[src/rtl/counter_pkg.sv]
// counter_pkg
//   Shared types and helpers for the parametrised up/down counter.
//   - cnt_mode_t      : boundary behaviour (wrap around or saturate)
//   - modulus_fits()  : elaboration-time check that a modulus is usable
//                       with a given register width
package counter_pkg;

  typedef enum logic {
    CNT_WRAP     = 1'b0,
    CNT_SATURATE = 1'b1
  } cnt_mode_t;

  // True when 0..modulus-1 is a non-trivial range that fits in width bits.
  function automatic bit modulus_fits(input int width, input int modulus);
    return (modulus >= 2) && ($clog2(modulus) <= width);
  endfunction

endpackage : counter_pkg

[src/rtl/updown_counter_n.sv]
// updown_counter_n
//   Up/down counter over 0..MODULUS-1 with wrap/saturate mode, count enable,
//   synchronous clamped parallel load, boundary flags and a registered wrap
//   pulse.
//
//   Parameters
//     WIDTH    : count register width
//     MODULUS  : count range is 0..MODULUS-1 (2 <= MODULUS <= 2**WIDTH)
//   Ports
//     clk      : rising-edge clock
//     reset    : asynchronous active-high reset (count=0, wrap=0)
//     en       : count enable, one step per enabled cycle
//     up_down  : 1 = up, 0 = down
//     mode     : CNT_WRAP or CNT_SATURATE
//     load     : synchronous load, overrides en
//     load_val : value to load (clamped to MODULUS-1)
//     count    : registered count
//     at_max   : count == MODULUS-1
//     at_min   : count == 0
//     wrap     : registered one-cycle pulse after a wrapping step
module updown_counter_n
  import counter_pkg::*;
#(
  parameter int WIDTH   = 8,
  parameter int MODULUS = 256
) (
  input  logic             clk,
  input  logic             reset,
  input  logic             en,
  input  logic             up_down,
  input  cnt_mode_t        mode,
  input  logic             load,
  input  logic [WIDTH-1:0] load_val,
  output logic [WIDTH-1:0] count,
  output logic             at_max,
  output logic             at_min,
  output logic             wrap
);

  if (!modulus_fits(WIDTH, MODULUS)) begin : g_bad_modulus
    $error("updown_counter_n: MODULUS=%0d is not usable with WIDTH=%0d",
           MODULUS, WIDTH);
  end

  localparam logic [WIDTH-1:0] MAX_VAL = WIDTH'(MODULUS - 1);

  logic [WIDTH-1:0] count_reg, count_next;
  logic             wrap_reg,  wrap_next;

  // Boundaries are detected by comparison before stepping, so a
  // non-power-of-two modulus never relies on natural register overflow.
  always_comb begin
    count_next = count_reg;
    wrap_next  = 1'b0;
    if (load) begin
      count_next = (load_val > MAX_VAL) ? MAX_VAL : load_val;
    end else if (en) begin
      if (up_down) begin
        if (count_reg == MAX_VAL) begin
          if (mode == CNT_WRAP) begin
            count_next = '0;
            wrap_next  = 1'b1;
          end
        end else begin
          count_next = count_reg + WIDTH'(1);
        end
      end else begin
        if (count_reg == '0) begin
          if (mode == CNT_WRAP) begin
            count_next = MAX_VAL;
            wrap_next  = 1'b1;
          end
        end else begin
          count_next = count_reg - WIDTH'(1);
        end
      end
    end
  end

  always_ff @(posedge clk or posedge reset) begin
    if (reset) begin
      count_reg <= '0;
      wrap_reg  <= 1'b0;
    end else begin
      count_reg <= count_next;
      wrap_reg  <= wrap_next;
    end
  end

  // Flags decode the register only, so no input reaches an output
  // combinationally.
  assign count  = count_reg;
  assign wrap   = wrap_reg;
  assign at_max = (count_reg == MAX_VAL);
  assign at_min = (count_reg == '0);

endmodule : updown_counter_n

[config.mk]
export PLATFORM = asap7
export DESIGN_NAME = updown_counter_n
export DESIGN_NICKNAME = d
export VERILOG_FILES = /design/src/rtl/counter_pkg.sv /design/src/rtl/updown_counter_n.sv
export SDC_FILE = /design/constraint.sdc
export NUM_CORES = 1
export LEC_CHECK = 0
export BUFFER_PORTS_ARGS = -buffer_cell BUFx2_ASAP7_75t_R
export CAP_MARGIN = 20
export CELL_PAD_IN_SITES_DETAIL_PLACEMENT = 1
export CELL_PAD_IN_SITES_GLOBAL_PLACEMENT = 2
export CORE_AREA = 0.5 0.5 6.9 7.1
export CORNER = BC
export DETAILED_ROUTE_END_ITERATION = 8
export DIE_AREA = 0 0 7.4 7.6
export HOLD_SLACK_MARGIN = 8.0
export PLACE_DENSITY = 0.87
export SYNTH_ARGS = -nofsm -noshare
export SYNTH_HDL_FRONTEND = slang
export SYNTH_SLANG_ARGS = --single-unit
[constraint.sdc]
# times in ps, capacitances in fF
create_clock -name clk -period 253 [get_ports clk]
set_input_delay 12.65 -clock clk [delete_from_list [all_inputs] [get_ports clk]]
set_output_delay 12.65 -clock clk [all_outputs]
set_load 1 [all_outputs]
==> impl_summary.md, run 1 <==
Final layout
The final non-filler cell total is 187. The total number of nets in the final design is 154. Relative to the synthesized area, the layout overhead comes to 30.2%. The flip-flop count of the largest register after layout is 8. The cell area after layout is 16.1 sq um. In the final layout, the share of cells above drive strength 1 is 43.9%.

The final core utilization is 39.3%. The number of diodes is 0.

Clocking
Counting every sink on the clock net gives 9. CTS built an H-tree with a depth of 1. The clock insertion delay at the later pin of the skew report is 30 ps. The root buffer cell chosen for the clock tree is BUFx2. The post-CTS clock slew at the launch and capture registers of the worst setup and hold paths is 16 ps. Gates resized during post-CTS repair numbered 0. The number of setup buffers added after CTS is 0.

The number of buffers created by CTS is 3. After clock tree synthesis, the flow added hold-fix buffers numbering 6. The number of buffers between clock root and the deepest sink is 2.

The TritonCTS clock tree is built.

Power and ir drop
The highest ir drop seen on vdd is 2.01 mV. Power spread over the standard cell area amounts to 12600 mW/mm^2. The leakage dissipation is 8.70 nW. The total design power is 0.203 mW.

GRT
The first global-routing pass estimated 478 um of wire. Summed over all layers, the global routing overflow is 0. The largest net degree at the start of global routing is 15. The number of global-route vias before repair is 1075. The overall routing resource usage is 7.11%.

Timing
In this run the tightest slew margin relative to its limit is 76.1%. The worst-case clock skew is 1.82 ps. The share of the clock period used by the worst path is 87.3%. The final number of setup-violating endpoints is 0. The number of failing hold endpoints at the final stage was 0. Derived from the worst setup path, the maximum achievable clock frequency is 4530 MHz.

The sum of negative setup slack is 0 ps. The worst hold slack after final layout is 9.96 ps. The max-slew violation count came to 0. The setup slack after layout is 32.2 ps.

For the finished layout, the period the worst path requires is 221 ps. At the pin with the least slew margin, the transition time is 76.3 ps. Setup repair after global routing left no endpoint under its margin.

Synthesis
The count of yosys warnings during synthesis is 1. Summed over all instances, the cell type with the most area after synthesis is DFFASRHQNx1. By count the netlist is led by INVx1 (15), AND3x1 (11), DFFASRHQNx1 (9). After Yosys synthesis, XOR and XNOR cells account for 3.90% of the synthesized area. In the post-synthesis netlist, the biggest area contributors are DFFASRHQNx1 (28%), AND3x1 (7.8%), INVx1 (5.3%), OA21x2 (5.0%), OA211x2 (4.7%). The number of distinct library cells after synthesis is 29. The share of Yosys cell area claimed by the top area cell type is 27.6%. Synthesis handed over a netlist of 103 instances. The most used flip-flop cell after synthesis is DFFASRHQNx1. Summing the sequential cell areas from Yosys gives 27.6% of the chip area. The netlist area before placement is 12.3 sq um.

The synthesized netlist devotes 18.9% of its cell area to compound gates. Of the total synthesized cell area, the portion taken by AND, OR, NAND and NOR gates is 38.6%. The share of synthesized cell area in full adder, half adder and majority cells is 0%. The most frequently used cell type in the post-synthesis netlist is INVx1. Averaged over all synthesized cells, the footprint is 0.120 sq um.

After synthesis the netlist holds a flip-flop and latch count of 9. After synthesis, the largest family of logic cells by area is simple AND/OR/NAND/NOR gates. Counting flops with an async set or reset pin after synthesis yields a share of 100%.

Routing
The iteration-0 DRC count of the detailed router is 26. For this run, the detailed router's first-pass iteration total came to 3. The ratio of routed vias to standard cells is 5.89. The detail route stage leaves a number of antenna-violating nets equal to 0. Dividing the detail-routed wire length by the instance count gives 1.55 um. The total length of routed wires is 290 um. The total via count after detailed routing is 1102. The number of remaining DRC errors is 0.

Flow run
The number of maximum-capacitance constraint violations is 0.

Setup path
The element type at the critical path start is a flop. The critical-path maximum fanout is 9. The depth of the worst register-to-register path is 5.

STA classifies the critical path endpoint as a flop. Across all register-to-register paths, the minimum setup slack is 32 ps. The worst register-to-register path ends at count[5]. Data on the critical path arrives at its endpoint at 239 ps.

By startpoint and endpoint, the worst setup path is classified as reg -> reg. The required arrival time at the worst endpoint is 271 ps. The startpoint identified for the worst register-to-register timing path is count[1].

Worst hold path
The instance count along the most critical hold path is 4. The worst hold path startpoint is load_val[5]. The type of the most critical hold path is in -> reg. The end point of the worst hold path is count[5].

Floorplanning
The die is 7.40 um wide. The floorplan has 24 rows. The core area is 40.9 sq um. In this run the count of I/O pins placed on the die edge is 25. The height of the die is 7.60 um. For this configuration, the core starts out at a cell density of 30.2%.

The die footprint is 56.2 sq um.

Placement
The wire-length estimate of the detail-placed layout is 227 um. The instance count after placement with tap cells included is 177. Timing analysis after detailed placement gives a worst setup slack of 34.7 ps. After detailed placement, the total cell area comes to 15.2 sq um. The routability congestion estimate from global placement is 0.479. In this run the tool buffered the top-level ports with 24 buffer cells.

Run status
The flow ran to the end, and the final reports show no timing, DRC or antenna violations.
-- critical path, stage by stage, from the launching register on --
cell and delay, ps:
DFFASRHQNx1 65, AND4x2 34, AND3x2 24, AO32x1 40
OR5x1 26, AND3x1 18
-- placed cells by master (no fill, tap or decap), drive strengths merged, types with 2 or more instances in the layout --
master,count
AND3,12
AND2,4
NAND2,5
DFFASRHQN,9
TIEHI,9
OR3,5
OA22,2
OA21,6
BUF,34
XNOR2,3
OR4,3
INV,15
NOR2,6
OA211,5
OR5,3
AO21,3
AND4,8
-- worst max-delay path by stage --
stage | from | to | slack, ps
finish | count[1] | count[5] | 32
global route | count[1] | count[5] | 28
CTS | count[1] | count[5] | 34
detailed placement | count[1] | count[5] | 35
global placement | count[1] | count[5] | 40
floorplan | count[1] | count[5] | 63
-- metal layers --
metal	GRT usage, %	vias up	routed length, um
M7	0	-	0
M5	2.20	0	8
M2	17.5	581	119
M3	13.6	78	134
M1	-	433	-
M6	0	0	0
M4	1.34	10	27
-- where the power goes --
| part | leakage (nW) | switching [mW] | total (mW) | internal, mW |
|---|---|---|---|---|
| Sequential | 1.06 | 0.0136 | 0.0656 | 0.0521 |
| Clock | 0.359 | 0.0219 | 0.0643 | 0.0423 |
| Combinational | 7.28 | 0.0335 | 0.0732 | 0.0397 |
| Total | 8.70 | 0.0690 | 0.203 | 0.134 |
-- cell type report --
cell class	count	area [sq um]
Inverter	15	0.656
Tap cell	48	1.40
Multi-Input combinational cell	72	7.58
Sequential cell	9	3.41
Clock buffer	4	0.452
Fill cell	280	24.9
Timing Repair Buffer	30	2.19
Tie cell	9	0.394
-- logic make-up (layout without fill, tap and decap cells) --
| logic type | Yosys count | count (layout) |
|---|---|---|
| buffers and inverters | 21 | 49 |
| flip-flops | 9 | 9 |
| AO/OA/AOI/OAI | 20 | 20 |
| XOR/XNOR | 3 | 3 |
| other | 1 | 9 |
| AND/OR/NAND/NOR | 49 | 49 |
Power figures use the tool's default switching activity.
==> run 2: changes to the inputs <==
--- a/config.mk
+++ b/config.mk
@@ -9,10 +9,10 @@
 export CAP_MARGIN = 20
 export CELL_PAD_IN_SITES_DETAIL_PLACEMENT = 1
 export CELL_PAD_IN_SITES_GLOBAL_PLACEMENT = 2
-export CORE_AREA = 0.5 0.5 6.9 7.1
+export CORE_AREA = 1 1 7.4 7.6
 export CORNER = BC
 export DETAILED_ROUTE_END_ITERATION = 8
-export DIE_AREA = 0 0 7.4 7.6
+export DIE_AREA = 0 0 8.4 8.6
 export HOLD_SLACK_MARGIN = 8.0
 export PLACE_DENSITY = 0.87
 export SYNTH_ARGS = -nofsm -noshare
==> impl_summary.md, run 2 (synthesis results as in run 1) <==
GRT
The number of global-route vias before repair is 1103. Global routing consumed, over all layers together, 5.50% of the routing resources. The first global-routing pass estimated 502 um of wire. The global-route congestion overflow total is 0. The largest net degree at the start of global routing is 15.

Routing
The ratio of routed vias to standard cells is 6.01. After detailed routing, the number of remaining DRC violations is 0. Wire segments on M4 add up to 28 um in the final route. For this run, the detailed router's first-pass iteration total came to 2. After detailed routing, the average wire length per cell comes to 1.68 um.

The routed design has 314 um of wire. The M2 wire length is 118 um. The total via count after detailed routing is 1123. For this block, the initial DRC count from the detailed router was 10.

Wire segments on M3 add up to 153 um in the final route. The residual antenna-violating net count after detailed routing is 0.

Timing
Static timing analysis puts the maximum clock frequency at 4440 MHz. In the post-route analysis, the smallest setup slack over all paths is 27.6 ps. The minimum period implied by the final worst setup slack is 225 ps.

In the finished design, the share of the clock period the worst path needs comes to 89.1%. Setup violations remaining at the end of the flow were counted as 0. The tightest hold path in the finished design has a slack of 9.36 ps.

Headroom to the max-slew limit came out at 76.3%. The pin slew with the least headroom to its limit is 75.9 ps. Setup repair after global routing left no endpoint under its margin.

The max-slew violation count is 0. The sum of negative setup slack is 0 ps. The number of failing hold endpoints at the final stage was 0. The clock arrives with 1.92 ps of skew.

Floorplanning
The overall die width is 8.40 um. In this run the standard cell core region covers 41.3 sq um. In this run the vertical extent of the chip is 8.60 um. Pin placement for this block handled 25 I/O pins. The floorplan step defined a die boundary enclosing 72.2 sq um. The row count is 24. For this configuration, the core starts out at a cell density of 29.9%.

Setup path
In this run the critical register-to-register path is launched from count[1]. By startpoint and endpoint, the worst setup path is classified as reg -> reg. The critical-path maximum fanout is 9. The launching element of the worst setup path is count[1]. The required arrival time at the worst endpoint is 271 ps. The data arrival time at the worst-slack endpoint is 244 ps.

STA classifies the critical path startpoint as a flop. STA classifies the critical path endpoint as a flop.

Worst hold path
The worst hold path begins at load_val[5]. The worst hold path belongs to the class in -> reg.

Final layout
The repair_antennas step left the layout with diodes totalling 0. The finished cells cover 16.1 sq um. Cells fill 38.9% of the core in the end. The flip-flop count of the largest register after layout is 8. The area growth from synthesis to layout is 30.2%. The total number of nets in the final design is 154. Leaving out fill and tap cells, the most frequent cells in the layout are BUFx2 (33), INVx1 (15), AND3x1 (11). The final non-filler cell total is 187. Leaving out fill and tap cells, the most frequent cell in the layout is BUFx2. The fraction of layout instances using a drive strength above 1 is 43.9%.

Clocking
The clock tree root buffer cell is BUFx2. The number of resized instances in the post-cts repair step is 0. The post-CTS clock slew at the launch and capture registers of the worst setup and hold paths is 16 ps.

The clock passes through at most 2 buffers. The number of buffers created by CTS is 3. The post-CTS setup repair buffer count is 0.

The number of clock sinks seen by CTS is 9. The TritonCTS clock tree is built. At the later pin of the worst-skew pair, clock insertion delay measures 30 ps. The H-tree depth reported by CTS is 1.

Placement
The minimum setup slack after placement is 33.3 ps. The total half-perimeter wirelength after legalization and detailed placement is 241 um. The congestion estimate from routability-driven global placement came to 0.485.

Counting tap cells, the placed design contains a total of 177 instances. Once placement finished, the instance area stood at 15.2 sq um. The count of port buffers added during placement is 24.

Power and ir drop
The highest ir drop seen on vdd is 1.76 mV. The power density of the placed cells is 12600 mW/mm^2. The total design power is 0.203 mW. In this run the static leakage power is 8.70 nW.

Run status
The run finished with clean final reports.

Flow run
The number of maximum-capacitance constraint violations is 0.
run 2: cell counts in the layout (fill, tap and decap cells not counted):
No cell type changed its count.
run 2: worst paths after layout:
check	end	slack, ps	depth (start not counted)
worst max-delay path	count[5]	28	5
worst min-delay path	count[5]	9	4
worst max register to register	count[5]	28	5
worst min register to register	count[3]	79	2
max in group asynchronous	count[6]	224	4
min in group asynchronous	count[0]	17	4
run 2: cell type report:
| cell class | instances | area (sq um) |
|---|---|---|
| clock buffers | 4 | 0.452 |
| fillers | 286 | 25.2 |
| inverters | 15 | 0.656 |
| multi-input cells | 72 | 7.58 |
| flip-flops and latches | 9 | 3.41 |
| well taps | 48 | 1.40 |
| tie cells | 9 | 0.394 |
| repair buffers | 30 | 2.19 |
run 2: report_power, final:
group	total, mW	internal [mW]	switching [mW]
sequential	0.0659	0.0521	0.0139
clock	0.0641	0.0423	0.0217
combinational	0.0732	0.0397	0.0334
total	0.203	0.134	0.0690
run 2: worst max-delay path: stages, from the launching register on:
cell         delay, ps
DFFASRHQNx1         65
AND4x2              35
AND3x2              25
AO32x1              41
OR5x1               26
AND3x1              18
run 2: routing by layer:
metal | vias up | part of all wire [%] | global-route usage [%]
M7 | - | 0 | 0
M6 | 0 | 0 | 0
M5 | 0 | 4.1 | 2.39
M4 | 14 | 8.9 | 1.89
M3 | 57 | 49 | 11.0
M2 | 619 | 38 | 11.4
M1 | 433 | - | -
run 2: timing repair:
action	CTS	global route
hold buffers	6	0
hold endpoints to repair	12	0
endpoints found under the setup margin	0	0
==> run 3: changes to the inputs <==
--- a/config.mk
+++ b/config.mk
@@ -5,16 +5,17 @@
 export SDC_FILE = /design/constraint.sdc
 export NUM_CORES = 1
 export LEC_CHECK = 0
+export ABC_AREA = 1
 export BUFFER_PORTS_ARGS = -buffer_cell BUFx2_ASAP7_75t_R
 export CAP_MARGIN = 20
 export CELL_PAD_IN_SITES_DETAIL_PLACEMENT = 1
 export CELL_PAD_IN_SITES_GLOBAL_PLACEMENT = 2
-export CORE_AREA = 1 1 7.4 7.6
+export CORE_AREA = 1 1 7.7 7.9
 export CORNER = BC
 export DETAILED_ROUTE_END_ITERATION = 8
-export DIE_AREA = 0 0 8.4 8.6
+export DIE_AREA = 0 0 8.7 8.9
 export HOLD_SLACK_MARGIN = 8.0
-export PLACE_DENSITY = 0.87
+export PLACE_DENSITY = 0.88
 export SYNTH_ARGS = -nofsm -noshare
 export SYNTH_HDL_FRONTEND = slang
 export SYNTH_SLANG_ARGS = --single-unit
==> impl_summary.md, run 3 <==
Timing
The worst-case clock skew is 1.53 ps. The remaining max-slew budget at the tightest pin is 72.1%. The max-slew violation count is 0. The number of failing hold endpoints at the final stage is 0. The share of the clock period used by the worst path is 90.0%.

The minimum period implied by the final worst setup slack is 228 ps. Setup repair after global routing left no endpoint under its margin. The final number of setup-violating endpoints is 0. In the final timing run, aggregate negative setup slack is 0 ps. Timing would allow up to 4390 MHz.

The setup slack after layout is 25.3 ps. The worst hold slack after final layout is 8.91 ps. The pin slew with the least headroom to its limit is 89.3 ps.

Synthesis
The share of synthesized area occupied by flip-flops and latches is 24.3%. For this run, the number of Yosys warnings is 1. Counting every instance in the synthesized netlist gives 121. Ranked by instance count, the synthesized netlist is headed by INVx1 (17), NOR2x1 (17), AOI21x1 (15).

For this run, the leading register cell type out of synthesis is DFFASRHQNx1. By area the synthesized netlist is led by DFFASRHQNx1 (24%), AOI21x1 (12%), NOR2x1 (11%), OAI21x1 (8.3%), NAND2x1 (6.9%). The share of flip-flops with an asynchronous set or reset after synthesis is 100%. The netlist area before placement is 14.0 sq um. The average instance area after synthesis is 0.116 sq um. The synthesized design devotes to its leading area cell type 24.3% of total area. The number of distinct library cells after synthesis is 23.

The largest area contributor in the netlist is DFFASRHQNx1. Counting flops and latches in the post-synthesis netlist gives 9.

Clocking
The post-CTS setup repair buffer count is 0. The clock net in this run drives a total of 9 sinks. In this run the number of H-tree levels came out at 1. The clock tree root buffer cell is BUFx2. The number of buffers between clock root and the deepest sink is 2. After clock tree synthesis, the clock-pin slew on the worst setup and hold paths is 13 ps. TritonCTS built the clock tree. The later pin in the worst-skew pair is clocked with a latency of 28 ps. The number of buffers created by CTS is 3.

Final layout
The fraction of layout instances using a drive strength above 1 is 35.2%. The layout filler cell count is 318. The final core utilization is 40.3%. The flip-flop count of the largest register after layout is 8. The cell area after layout is 18.1 sq um. The register area is 3.41 sq um. For this run, the post-layout net count is 177. The number of diodes is 0. The final non-filler cell total is 212. Leaving out fill and tap cells, the most frequent cells in the layout are BUFx2 (37), INVx1 (17), NOR2x1 (17). The area occupied by multi-input gates is 9.00 sq um.

Leaving out fill and tap cells, the most frequent cell in the layout is BUFx2. The area growth from synthesis to layout is 29.0%.

Floorplanning
The number of placed I/O pins is 25. After floorplanning, the core was sized to cover 44.8 sq um. The height of the die is 8.90 um. The floorplan step set the die width to 8.70 um. The floorplan step defined a die boundary enclosing 77.4 sq um.

The floorplan has 25 rows. The initial utilization of the core area, before any placement, comes to 31.3%.

GRT
The global-route congestion overflow total is 0. The number of global-route vias before repair was 1150. Global routing used 5.12% of the available tracks across all layers. The first-pass GRT wire length is 505 um.

In the global route stage, M4 resource usage came out at 1.74%. The M2 global-route usage is 10.5%. M3 is the most crowded layer. The global routing M3 resource utilization is 11.1%.

Entering global routing, the biggest net connects 13 pins.

Setup path
In this design, the stage delay of the slowest critical-path cell is 62 ps. The critical path class is reg -> reg. The critical path goes through NAND2x2 > NOR2x2 > NAND3x1 > AOI21x1 > OAI21x1 > BUFx3 > NOR2x1 > AOI21x1. The capture point of the worst path is count[3]. The required arrival time at the worst endpoint is 269 ps.

Counting stages on the worst path, the most repeated cell is AOI21x1. The launching element of the worst setup path is count[0]. The slack of the worst reg-to-reg path is 25 ps.

The number of cells on the worst reg-to-reg path is 8. Data on the critical path arrives at its endpoint at 243 ps. STA classifies the critical path endpoint as a flop. The critical-path maximum fanout is 12. The element type at the critical path start is a flop. The slowest stage of the critical path belongs to the cell DFFASRHQNx1. The reg-to-reg startpoint is count[0]. The endpoint identified for the worst register-to-register timing path is count[3].

Routing
After detailed routing, the average wire length per cell comes to 1.38 um. The residual antenna-violating net count after detailed routing is 0. Dividing the detail-routed via count by the number of cells gives 5.12. The routed layout has 1085 vias.

After detailed routing, the number of remaining DRC violations is 0. The first TritonRoute pass finished after 2 iterations. Wires add up to 292 um. The iteration-0 DRC count of the detailed router is 19.

Placement
The minimum setup slack after placement is 28.3 ps. The instance count after placement with tap cells included is 199. The total half-perimeter wirelength after legalization and detailed placement is 250 um. In this run the cell area measured after placement is 17.1 sq um. During placement, the flow inserted port buffers numbering 24. The congestion estimate from routability-driven global placement came to 0.481.

Power and ir drop
After layout, the design draws a total of 0.203 mW. The leakage dissipation is 8.47 nW. The power density of the placed cells is 11200 mW/mm^2. The highest ir drop seen on vdd is 1.94 mV.

Flow run
Max-cap violations in this run came to 0.

Worst hold path
The min-delay analysis places its worst path in the category in -> reg. The worst hold path was traced through 4 stages.

Run status
The flow ran to the end, and the final reports show no timing, DRC or antenna violations.
## run 3: cell types whose count changed after synthesis, sizes merged, moves of 5 or more
| cell | delta |
|---|---|
| OR3 | -5 |
| AOI21 | +14 |
| AND4 | -6 |
| AO21 | +7 |
| NOR2 | +14 |
| AND3 | -12 |
| OAI21 | +10 |
| OA211 | -5 |
| NAND2 | +9 |
## run 3: timing repair
item                                   4_1_cts  5_1_grt
hold buffers                                 9        0
gates resized for setup                      0        0
endpoints found under the hold margin       14        0
## run 3: logic make-up after synthesis
group / synth area share (%)
flops: 24.3
buf+inv: 11.1
compound gates: 30.6
other cells: 0.312
simple gates: 33.6
## run 3: routing by layer
| metal | wire, um | vias up |
|---|---|---|
| M6 | 0 | 0 |
| M2 | 114 | 577 |
| M7 | 0 | - |
| M5 | 8 | 0 |
| M4 | 15 | 14 |
| M3 | 153 | 37 |
| M1 | - | 457 |
## run 3: layout make-up
| type | count | area share [%] |
|---|---|---|
| tie cells | 9 | 2.18 |
| multi-input cells | 85 | 49.8 |
| repair buffers | 36 | 14.8 |
| well taps | 50 | 8.06 |
| flip-flops and latches | 9 | 18.9 |
| inverters | 19 | 4.76 |
| clock buffers | 4 | 1.61 |
## run 3: critical path: cells and delay by family, from the launching register on
family          cells  cell delay [ps]
flops               1               62
compound gates      3               41
simple gates        4               78
buf+inv             1               29
## run 3: worst min path at each step
stage / startpoint / to
floorplan: reset / count[0]
global route: load_val[1] / count[1]
global placement: reset / wrap
finish: load_val[1] / count[1]
detailed placement: reset / count[7]
CTS: load_val[1] / count[1]
## run 3: where the power goes
group	total, mW	internal (mW)	leakage [nW]	switching [mW]
Clock	0.0395	0.0209	0.174	0.0186
Sequential	0.0655	0.0521	1.05	0.0133
Combinational	0.0982	0.0408	7.25	0.0574
